<file path="src/rtl/pipe_stall_ctrl.sv">
// Front-end pipeline controller. It owns the PC and the IF/ID register and
// responds to ID-stage hazard stalls and taken branches. It also keeps a
// saturating stall-cycle counter and a sticky watchdog flag for runaway stalls.
module pipe_stall_ctrl #(
    parameter logic [31:0] RESET_PC   = 32'h0000_0000,
    parameter bit          DELAY_SLOT = 1'b0,
    parameter int          CNT_W      = 16,
    parameter int          MAX_STALL  = 4
) (
    input  logic             clk,
    input  logic             rst_n,
    input  logic             stallSignal,
    input  logic             brTaken,
    input  logic [31:0]      brTarget,
    input  logic [31:0]      instr_IF,
    input  logic             stat_clr,
    output logic [31:0]      pc,
    output logic [31:0]      instr_ID,
    output logic [31:0]      pcp4_ID,
    output logic             valid_ID,
    output logic             ctrl_zero_ID,
    output logic             pc_write,
    output logic [CNT_W-1:0] stall_cnt,
    output logic             stall_err
);

    // The run counter has to hold MAX_STALL+1, where it saturates.
    localparam int             RUN_W   = $clog2(MAX_STALL + 2);
    localparam logic [RUN_W-1:0] RUN_LIM = RUN_W'(MAX_STALL);
    localparam logic [RUN_W-1:0] RUN_MAX = RUN_W'(MAX_STALL + 1);

    logic [31:0]      pc_plus4;
    logic [31:0]      br_pc;
    logic             squash;
    logic [RUN_W-1:0] run_cnt;

    assign pc_plus4 = pc + 32'd4;
    assign br_pc    = {brTarget[31:2], 2'b00};

    // A taken branch squashes the wrong-path fetch unless the ISA has a delay slot.
    assign squash = brTaken & ~DELAY_SLOT;

    // A stall holds fetch, and a held or empty ID slot becomes a bubble downstream.
    assign pc_write     = ~stallSignal;
    assign ctrl_zero_ID = stallSignal | ~valid_ID;

    // PC register: stall holds it, a branch redirects it, otherwise it steps by 4.
    always_ff @(posedge clk or negedge rst_n) begin
        if (!rst_n) begin
            pc <= RESET_PC;
        // NOTE: state registers use non-blocking assignments, so every flop samples pre-edge values.
        end else if (!stallSignal) begin
            pc <= brTaken ? br_pc : pc_plus4;
        end
    end

    // IF/ID register: hold on stall, clear on squash, otherwise capture the fetch.
    always_ff @(posedge clk or negedge rst_n) begin
        if (!rst_n) begin
            instr_ID <= 32'h0;
            pcp4_ID  <= 32'h0;
            valid_ID <= 1'b0;
        end else if (!stallSignal) begin
            if (squash) begin
                instr_ID <= 32'h0;
                pcp4_ID  <= 32'h0;
                valid_ID <= 1'b0;
            end else begin
                instr_ID <= instr_IF;
                pcp4_ID  <= pc_plus4;
                valid_ID <= 1'b1;
            end
        end
    end

    // Total stall cycles, saturating at all-ones. A clear overrides the increment.
    always_ff @(posedge clk or negedge rst_n) begin
        if (!rst_n) begin
            stall_cnt <= '0;
        end else if (stat_clr) begin
            stall_cnt <= '0;
        end else if (stallSignal && (stall_cnt != '1)) begin
            stall_cnt <= stall_cnt + CNT_W'(1);
        end
    end

    // Length of the current stall run, saturating one above the legal limit.
    always_ff @(posedge clk or negedge rst_n) begin
        if (!rst_n) begin
            run_cnt <= '0;
        end else if (!stallSignal) begin
            run_cnt <= '0;
        end else if (run_cnt != RUN_MAX) begin
            run_cnt <= run_cnt + RUN_W'(1);
        end
    end

    // Sticky watchdog: sets on a stall that extends a run already at the limit.
    always_ff @(posedge clk or negedge rst_n) begin
        if (!rst_n) begin
            stall_err <= 1'b0;
        end else if (stat_clr) begin
            stall_err <= 1'b0;
        end else if (stallSignal && (run_cnt == RUN_LIM)) begin
            stall_err <= 1'b1;
        end
    end

endmodule

</file>
<file path="config.mk">
export PLATFORM = ihp-sg13g2
export DESIGN_NAME = pipe_stall_ctrl
export DESIGN_NICKNAME = d
export VERILOG_FILES = /design/src/rtl/pipe_stall_ctrl.sv
export SDC_FILE = /design/constraint.sdc
export NUM_CORES = 1
export LEC_CHECK = 0
export BUFFER_PORTS_ARGS = -buffer_cell sg13g2_buf_4
export CORE_UTILIZATION = 53
export CTS_CLUSTER_SIZE = 6
export DETAILED_ROUTE_END_ITERATION = 12
export PLACE_DENSITY = 0.83
export SETUP_SLACK_MARGIN = 0.02
export SYNTH_ARGS = -nofsm -noshare
export SYNTH_HDL_FRONTEND = slang
export SYNTH_SLANG_ARGS = --single-unit
</file>
<file path="constraint.sdc">
create_clock -name clk -period 1.4 [get_ports clk]
set_input_delay 0.07 -clock clk [delete_from_list [all_inputs] [get_ports clk]]
set_output_delay 0.07 -clock clk [all_outputs]
set_load 0.03 [all_outputs]
</file>
<file path="ihp-sg13g2_excerpts/config.mk">
# Excerpt of ihp-sg13g2/config.mk
# The design's config.mk overrides what is set with ?=.
export DONT_USE_CELLS += \
sg13g2_lgcp_1 \
sg13g2_sighold \
sg13g2_slgcp_1 \
sg13g2_dfrbp_2
export IO_PLACER_V ?= Metal2
export IO_PLACER_H ?= Metal3
export MIN_ROUTING_LAYER    ?= Metal2
export MAX_ROUTING_LAYER    ?= Metal5
</file>
<file path="ihp-sg13g2_excerpts/tech.lef">
# Excerpt of ihp-sg13g2/lef/sg13g2_tech.lef
LAYER Metal2
  TYPE ROUTING ;
  DIRECTION VERTICAL ;
  PITCH 0.48 ;
  WIDTH 0.20 ;
END Metal2
LAYER Metal3
  TYPE ROUTING ;
  DIRECTION HORIZONTAL ;
  PITCH 0.42 ;
  WIDTH 0.20 ;
END Metal3
LAYER Metal4
  TYPE ROUTING ;
  DIRECTION VERTICAL ;
  PITCH 0.48 ;
  WIDTH 0.20 ;
END Metal4
LAYER Metal5
  TYPE ROUTING ;
  DIRECTION HORIZONTAL ;
  PITCH 0.42 ;
  WIDTH 0.20 ;
END Metal5
# Excerpt of ihp-sg13g2/lef/sg13g2_stdcell.lef
SITE CoreSite
  CLASS CORE ;
  SIZE 0.48 BY 3.78 ;
END CoreSite
</file>
<file path="ihp-sg13g2_excerpts/setRC.tcl">
# Excerpt of ihp-sg13g2/setRC.tcl
# kohm/um and pF/um, for estimates until the routed wires are extracted.
set_layer_rc -layer Metal2 -resistance 2.53519E-03 -capacitance 1.69121E-04
set_layer_rc -layer Metal3 -resistance 1.54329E-03 -capacitance 1.82832E-04
set_layer_rc -layer Metal4 -resistance 6.31424E-04 -capacitance 1.66454E-04
set_layer_rc -layer Metal5 -resistance 6.84051E-04 -capacitance 8.57431E-05
set_wire_rc -signal -resistance 2.07259E-03 -capacitance 1.73072E-04
set_wire_rc -clock -resistance 2.48603E-03 -capacitance 1.44812E-04
</file>
<file path="ihp-sg13g2_excerpts/cells.lib">
/* An excerpt, not the whole library; the values are those that the flow read. It holds, for a
   selection of cell families, the type with the most instances after synthesis. Some cells of the
   worst setup path after synthesis are included. Some of that path's arcs have their delay table,
   with only the index points near the path's slews and loads. Where several tables fit an arc's
   edges, the slowest sets its delay; tables that set no delay on this path are left out. Everything
   else is left out. */
/* ihp-sg13g2/lib/sg13g2_stdcell_typ_1p20V_25C.lib */
library (sg13g2_stdcell_typ_1p20V_25C) {
  delay_model : table_lookup;
  capacitive_load_unit (1,pf);
  leakage_power_unit : "1pW";
  time_unit : "1ns";
  voltage_unit : "1V";
  nom_temperature : 25;
  nom_voltage : 1.2;
  operating_conditions (sg13g2_stdcell_typ_1p20V_25C) {
    process : 1;
    temperature : 25;
    voltage : 1.2;
  }
  lu_table_template (TIMING_DELAY_7x7ds1) {
    variable_1 : input_net_transition;
    variable_2 : total_output_net_capacitance;
  }
  cell (sg13g2_a22oi_1) {
    area : 10.8486;
    cell_leakage_power : 138.865;
    pin (Y) {
      direction : "output";
      function : "!((A1*A2)+(B1*B2))";
    }
    pin (A1) {
      direction : "input";
      capacitance : 0.00310361;
    }
    pin (A2) {
      direction : "input";
      capacitance : 0.00309569;
    }
    pin (B1) {
      direction : "input";
      capacitance : 0.00303787;
    }
    pin (B2) {
      direction : "input";
      capacitance : 0.00301539;
    }
  }
  cell (sg13g2_buf_2) {
    area : 9.072;
    pin (X) {
      direction : "output";
      function : "A";
      timing () {
        related_pin : "A";
        timing_sense : positive_unate;
        timing_type : combinational;
        cell_fall (TIMING_DELAY_7x7ds1) {
          index_1 ("0.0186, 0.0966");
          index_2 ("0.001, 0.0468");
          values ( \
            "0.0610477, 0.122568", \
            "0.0973287, 0.160149" \
          );
        }
      }
    }
    pin (A) {
      direction : "input";
      capacitance : 0.00261926;
    }
  }
  cell (sg13g2_buf_8) {
    area : 23.5872;
    pin (X) {
      direction : "output";
      function : "A";
      timing () {
        related_pin : "A";
        timing_sense : positive_unate;
        timing_type : combinational;
        cell_rise (TIMING_DELAY_7x7ds1) {
          index_1 ("0.0966, 0.174, 0.3294, 0.6408");
          index_2 ("0.001, 0.1872, 0.312");
          values ( \
            "0.0936785, 0.167695, 0.211413", \
            "0.118276, 0.194256, 0.23788", \
            "0.153844, 0.234287, 0.277558", \
            "0.202884, 0.292883, 0.335451" \
          );
        }
      }
    }
    pin (A) {
      direction : "input";
      capacitance : 0.00856578;
    }
  }
  cell (sg13g2_dfrbpq_1) {
    area : 48.9888;
    cell_leakage_power : 510.516;
    pin (Q) {
      direction : "output";
      function : "IQ";
      timing () {
        related_pin : "CLK";
        timing_sense : non_unate;
        timing_type : rising_edge;
        cell_rise (TIMING_DELAY_7x7ds1) {
          index_1 ("0.0186, 0.0966");
          index_2 ("0.0234, 0.039");
          values ( \
            "0.221556, 0.264872", \
            "0.259702, 0.303134" \
          );
        }
      }
    }
    pin (CLK) {
      direction : "input";
      capacitance : 0.00276968;
    }
    pin (D) {
      direction : "input";
      capacitance : 0.00141962;
    }
    pin (RESET_B) {
      direction : "input";
      capacitance : 0.00508666;
    }
    ff (IQ,IQN) {
      clear : "RESET_B'";
      clocked_on : "CLK";
      next_state : "D";
    }
  }
  cell (sg13g2_inv_1) {
    area : 5.4432;
    cell_leakage_power : 63.0032;
    pin (Y) {
      direction : "output";
      function : "!(A)";
    }
    pin (A) {
      direction : "input";
      capacitance : 0.00286745;
    }
  }
  cell (sg13g2_nand4_1) {
    area : 10.8864;
    pin (Y) {
      direction : "output";
      function : "!(A*B*C*D)";
      timing () {
        related_pin : "B";
        timing_sense : negative_unate;
        timing_type : combinational;
        cell_fall (TIMING_DELAY_7x7ds1) {
          index_1 ("0.0186, 0.0966");
          index_2 ("0.001, 0.0234");
          values ( \
            "0.0712232, 0.249198", \
            "0.0971045, 0.281225" \
          );
        }
      }
    }
    pin (A) {
      direction : "input";
      capacitance : 0.00287103;
    }
    pin (B) {
      direction : "input";
      capacitance : 0.00301034;
    }
    pin (C) {
      direction : "input";
      capacitance : 0.00302907;
    }
    pin (D) {
      direction : "input";
      capacitance : 0.00299934;
    }
  }
  cell (sg13g2_nor3_2) {
    area : 16.3296;
    pin (Y) {
      direction : "output";
      function : "!(A+B+C)";
      timing () {
        related_pin : "A";
        timing_sense : negative_unate;
        timing_type : combinational;
        cell_rise (TIMING_DELAY_7x7ds1) {
          index_1 ("0.0186, 0.0966, 0.174");
          index_2 ("0.001, 0.0468");
          values ( \
            "0.0698204, 0.274513", \
            "0.0948904, 0.301871", \
            "0.109775, 0.323608" \
          );
        }
      }
    }
    pin (A) {
      direction : "input";
      capacitance : 0.00575969;
    }
    pin (B) {
      direction : "input";
      capacitance : 0.0057518;
    }
    pin (C) {
      direction : "input";
      capacitance : 0.00557185;
    }
  }
  cell (sg13g2_o21ai_1) {
    area : 9.072;
    pin (Y) {
      direction : "output";
      function : "!((A1+A2)*B1)";
      timing () {
        related_pin : "A2";
        timing_sense : negative_unate;
        timing_type : combinational;
        cell_rise (TIMING_DELAY_7x7ds1) {
          index_1 ("0.0186, 0.0966");
          index_2 ("0.001, 0.0234, 0.039");
          values ( \
            "0.0584838, 0.216364, 0.323736", \
            "0.0878974, 0.251992, 0.359716" \
          );
        }
      }
    }
    pin (A1) {
      direction : "input";
      capacitance : 0.00337155;
    }
    pin (A2) {
      direction : "input";
      capacitance : 0.0033406;
    }
    pin (B1) {
      direction : "input";
      capacitance : 0.00320963;
    }
  }
  cell (sg13g2_xor2_1) {
    area : 14.5152;
    pin (X) {
      direction : "output";
      function : "(A^B)";
      timing () {
        related_pin : "B";
        timing_sense : positive_unate;
        timing_type : combinational;
        when : "!A";
        cell_fall (TIMING_DELAY_7x7ds1) {
          index_1 ("0.0966, 0.174, 0.3294");
          index_2 ("0.001, 0.0234, 0.039");
          values ( \
            "0.112178, 0.174534, 0.210026", \
            "0.133433, 0.197358, 0.233275", \
            "0.163567, 0.230612, 0.266597" \
          );
        }
      }
    }
    pin (A) {
      direction : "input";
      capacitance : 0.00574527;
    }
    pin (B) {
      direction : "input";
      capacitance : 0.00513561;
    }
  }
}
</file>
---- Word level (Yosys, flattened, before mapping) ----
Index checks and enable logic that the tools add are counted.
word-level totals
  register bits after elaboration ......... 117
  latch bits .............................. 0
  memory bits (writable) .................. 0
  bits in read-only memories .............. 0
  bits of input ports ..................... 69
  output and inout bits ................... 116
  word-level logic and storage cells ...... 31
  memories ................................ 0
operators by class
  add/sub/neg operators ................... 3
  multiply operators ...................... 0
  divide/modulo/power cells ............... 0
  $lt $le $gt $ge ......................... 0
  eq/ne operators ......................... 4
  shifts and indexed selects .............. 0
  mux-type cells .......................... 10
  bitwise logic cells ..................... 3
  reduce and logical (&&, ||, !) cells .... 4
operator list
  kind                     number
  $mux W32                 3
  $add A32 B3 Y32 const B  1
  $mux W16                 2
  $add A16 B1 Y16 const B  1
  $ne A16 B16 Y1 const B   1
  $mux W3                  2
  $reduce_bool A2 Y1       2
  $add A3 B1 Y3 const B    1
  $eq A3 B3 Y1 const B     1
  $mux W1                  3
  $ne A3 B3 Y1 const B     1
  $logic_and A1 B1 Y1      2
  $ne A2 B1 Y1 const B     1
  $not A1 Y1               2
  $or A1 B1 Y1             1

---- Depth between registers and ports, before layout ----
  word-level depth ........................ 4
  mapped depth ............................ 8
  gate-level depth less buffers ........... 5

---- Worst setup path before layout ----
OpenSTA, ideal clock, no wires.
  path type ............................... register to register
  from .................................... register pc[3]
  to ...................................... register pcp4_ID[29]
  setup time .............................. 0.128 ns
  data arrival time ....................... 1.242 ns
  data required time ...................... 1.272 ns
  path slack .............................. 0.030 ns
  cell stages (with the launch flop) ...... 9
  buffers on the path ..................... 3
  period minus slack after synthesis ...... 1.370 ns
  cells stage by stage .................... dfrbpq_1 > buf_8 > nand4_1 > buf_2 > nor3_2 > buf_8 > nand4_1 > xor2_1 > o21ai_1
between the ends
  longest elaborated chain between the ends .. 2
ends and longest elaborated chain
  element                   line  RTL
  start: declaration        17    output logic [31:0] pc,
  start signal: assignment  53    pc <= brTaken ? br_pc : pc_plus4;
  $add A32 B3 Y32           37    assign pc_plus4 = pc + 32'd4;
  $mux W32                  64    if (squash) begin
  end signal: assignment    70    pcp4_ID <= pc_plus4;
  end: declaration          19    output logic [31:0] pcp4_ID,
Every way passes these cells.
A chain may end at the register's enable or synchronous reset.

---- Worst setup path in the final report ----
  from .................................... register pc[8]
  to ...................................... register pcp4_ID[31]
Same word-level chain as after synthesis.

---- Use of the excerpt's cells after synthesis ----
instances and area
  cell type         number  area of all instances (µm²)
  dfrbpq_1          114     5584.7
  inv_1             56      304.8
  a22oi_1           51      553.3
  o21ai_1           44      399.2
  nand4_1           20      217.7
  xor2_1            13      188.7
  buf_8             5       117.9
  buf_2             4       36.3
  nor3_2            1       16.3
  other types (23)  296     2748.8
  all cells         604     10167.8

---- Worst setup path after synthesis, arc by arc ----
OpenSTA, ideal clock, no wires.
launch
  path type ............................... register to register
  clock arrival at the launching flip-flop .. 0.0000 ns
arc by arc
  cell type  timing arc  transitions  input slew (ns)  fanout  load capacitance (pF)  cell delay (ns)
  dfrbpq_1   CLK->Q      rise->rise   0.0000           2       0.0387                 0.2549
  buf_8      A->X        rise->rise   0.1644           8       0.0264                 0.1255
  nand4_1    B->Y        rise->fall   0.0334           1       0.0026                 0.0887
  buf_2      A->X        fall->fall   0.0801           4       0.0177                 0.1124
  nor3_2     A->Y        fall->rise   0.0415           7       0.0270                 0.1935
  buf_8      A->X        rise->rise   0.2152           10      0.0324                 0.1407
  nand4_1    A->Y        rise->fall   0.0383           2       0.0080                 0.1202
  xor2_1     B->X        fall->fall   0.1348           1       0.0032                 0.1287
  o21ai_1    A2->Y       fall->rise   0.0599           1       0.0014                 0.0770
at the end point
  data arrival time ....................... 1.2418 ns
  data required time ...................... 1.2717 ns
  path slack .............................. 0.0298 ns

==> qor.csv <==
stage,metric,value,unit
sta,final-hold-violation-count,0,
synth,syn_avg_cell_area,16.8,um^2
setup_path,cp.required,1690,ps
setup_path,arrival,1620,ps
finish,seqCellArea,0.00559,mm^2
drt,vias,6038,
sta,period_share,94.8,%
setup_path,worstSetupPathType,flip-flop to flip-flop,
finish,multi_input_area,0.00378,mm^2
min_path,min_path_type,primary input to async pin,
die,tap_cells,0,
finish,mostFrequentLayoutCell,buf_4,
finish,n_antenna_cell,0,
synth,synthTopCellsByArea,"dfrbpq_1, a22oi_1, nand3_1",
setup_path,slowest_delay,250,ps
sta,grt_setup_unrepaired,yes,
clock_tree,cts_max_path_buffers,3,
clock_tree,clk_latency,420,ps
drt,antenna_left,0,
finish,final_area,0.0151,mm^2
clock_tree,ctsRootBufferMaster,buf_4,
placed_design,hpwl,19200,um
setup_path,r2r_end,pcp4_ID[31],
power,powerDensity,611,mW/mm^2
drt,drt_iter0_drc,420,
synth,synthCells,604,
global_route,grtUsageTotal,12.6,%
status,violations,max-fanout violations,
drt,drc,0,
placed_design,placed_area,0.0130,mm^2
placed_design,placedCellCount,829,
setup_path,rrSetupSlack,70,ps
die,die-area,0.0301,mm^2
sta,setup_viol,0,
global_route,grt_pass1_vias,5983,
sta,maxSlewHeadroom,86.7,%
clock_tree,cts_inserted_buffers,49,
global_route,grt_pass1_wl,43600,um
setup_path,crit_family,simple AND/OR/NAND/NOR gates,
status,outcome,finished with violations,
setup_path,r2r_start,pc[8],
setup_path,crit_path_max_fanout,6,
die,fp.dieW,174,um
synth,synth_cell_types,32,
finish,syn2layout_area_growth,48.8,%
power,p_leak,0.392,uW
clock_tree,clk_pin_slew,40,ps
finish,final_cells,966,
sta,worst_slew_pin_slew,334,ps
global_route,grt_antenna_before_repair,0,
sta,min_period,1330,ps
sta,drv_fanout,1,
sta,slew_viol_final,0,
drt,drt_first_pass_iters,4,
die,die_h,174,um
setup_path,crit_chain,nand4_1 > buf_2 > nor2_1 > nand4_1 > buf_2 > xor2_1 > o21ai_1,
drt,drt-vias-per-instance,6.25,
global_route,overflow,0,
synth,mappedNetlistArea,0.0102,mm^2
sta,hold-worst-slack,48.3,ps
power,ir_worst_vdd,0.00962,V
finish,mostFrequentLayoutCells,"buf_4, dfrbpq_1, buf_1",
synth,ys_ff_latch,114,
power,p_total,9250,uW
setup_path,crit_path_start,pc[8],
finish,nets,1023,
synth,yosys.area.top_type_share,54.9,%
global_route,grt_max_degree,17,
drt,avgRoutedWirePerCell,29.8,um
synth,ys_seq_area_share,54.9,%
sta,fmax,0.753,GHz
die,num_rows,36,
placed_design,place_congestion,0.578,
setup_path,start_kind,flip-flop,
die,ios,185,
clock_tree,cts_tree,built,
synth,yosys_warnings,1,
die,initial_core_util,54.1,%
synth,yosysTopAreaCell,dfrbpq_1,
sta,fin_skew,11.5,ps
setup_path,slowest_stage,nor2_1,
finish,drive_gt1_share,25.3,%
die,core,0.0188,mm^2
setup_path,end_kind,flip-flop,
clock_tree,cts_sinks,114,
drt,wl,28800,um
finish,fillers,631,
setup_path,timing.critical_path.buf_inv,2,
setup_path,rr_worst_depth,7,
clock_tree,htree_num_levels,5,
placed_design,port_buffers,180,
run,drv_cap,0,
## metal layers
metal   GRT usage [%]  up-vias  wire length [um]
Metal1              -     2898                 -
Metal3           17.8      235             11900
Metal5              0        -                 5
Metal2           33.9     2903             15500
Metal4          0.642        2              1400
## through the flow
| step | setup WS (ps) | setup TNS (ps) | utilization, % |
|---|---|---|---|
| floorplan | 29.8 | 0 | - |
| global route | -55.3 | -74.5 | 80.5 |
| finish | 72.8 | 0 | 80.5 |
| detailed placement | 18.7 | 0 | 69.3 |
| CTS | 19.6 | 0 | 79.9 |
| global placement | 39.5 | 0 | 69.3 |
## logic make-up after synthesis
kind of cell	count (synthesis)	synth area share [%]
multiplexers	2	0.357
flip-flops	114	54.9
AND/OR/NAND/NOR	219	19.7
other	1	0.0714
XOR/XNOR	32	4.57
AO/OA/AOI/OAI	125	12.5
buffers and inverters	111	7.87
## what timing repair did
| item | in CTS | in global routing |
|---|---|---|
| pin swaps | 1 | 8 |
| endpoints found under the setup margin | 3 | 43 |
| hold buffers | 65 | 0 |
| setup buffers | 1 | 8 |
| hold endpoints to repair | 77 | 0 |
| cloned | 0 | 0 |
| gates resized for setup | 0 | 10 |
## worst max path at each step
stage,to,slack [ps],depth (start not counted)
floorplan,pcp4_ID[29],30,8
global placement,pc[25],40,7
detailed placement,pc[25],20,7
CTS,pcp4_ID[29],20,7
global route,pcp4_ID[31],-60,7
finish,pcp4_ID[31],70,7
## flip-flops by register name, summed over array words and instances, names as in the netlist
register   flops
instr_ID      32
pc            30
pcp4_ID       31
run_cnt        3
stall_cnt     16
stall_err      1
valid_ID       1
## report_power, final
group / internal [uW] / switching (uW) / total [uW]
clock network: 1720 / 1060 / 2790
logic: 706 / 853 / 1560
registers: 4750 / 150 / 4900
## cells in the mapped netlist
| library cell | instances |
|---|---|
| buf_4 | 1 |
| buf_2 | 4 |
| and4_1 | 5 |
| inv_1 | 56 |
| o21ai_1 | 44 |
| or3_1 | 7 |
| xnor2_1 | 19 |
| nor4_2 | 1 |
| nor3_2 | 1 |
| a22oi_1 | 51 |
| nor2b_1 | 2 |
| nand4_1 | 20 |
| buf_1 | 45 |
| nand2_1 | 39 |
| and2_1 | 8 |
| buf_8 | 5 |
| xor2_1 | 13 |
| tielo | 1 |
| nand2b_1 | 17 |
| mux2_1 | 2 |
| nor2_2 | 1 |
| or2_1 | 1 |
| a221oi_1 | 4 |
| a21oi_1 | 19 |
| and3_1 | 4 |
| dfrbpq_1 | 114 |
| nor4_1 | 6 |
| nor3_1 | 26 |
| nand3_1 | 45 |
| nor2_1 | 33 |
| a21o_1 | 7 |
| nand3b_1 | 3 |
## worst reg2reg max path: stages (launching register included)
cell and delay (ps):
dfrbpq_2 220, nand4_1 120, buf_2 130, nor2_1 250, nand4_1 180, buf_2 130, xor2_1 100, o21ai_1 80
## cell type report
type / count / area share (%)
clock inverters: 14 / 0.503
inverters: 56 / 2.01
clock buffers: 49 / 5.66
tie cells: 2 / 0.0959
flip-flops and latches: 114 / 36.9
repair buffers: 353 / 29.9
multi-input cells: 378 / 25.0
Power figures use the tool's default switching activity.
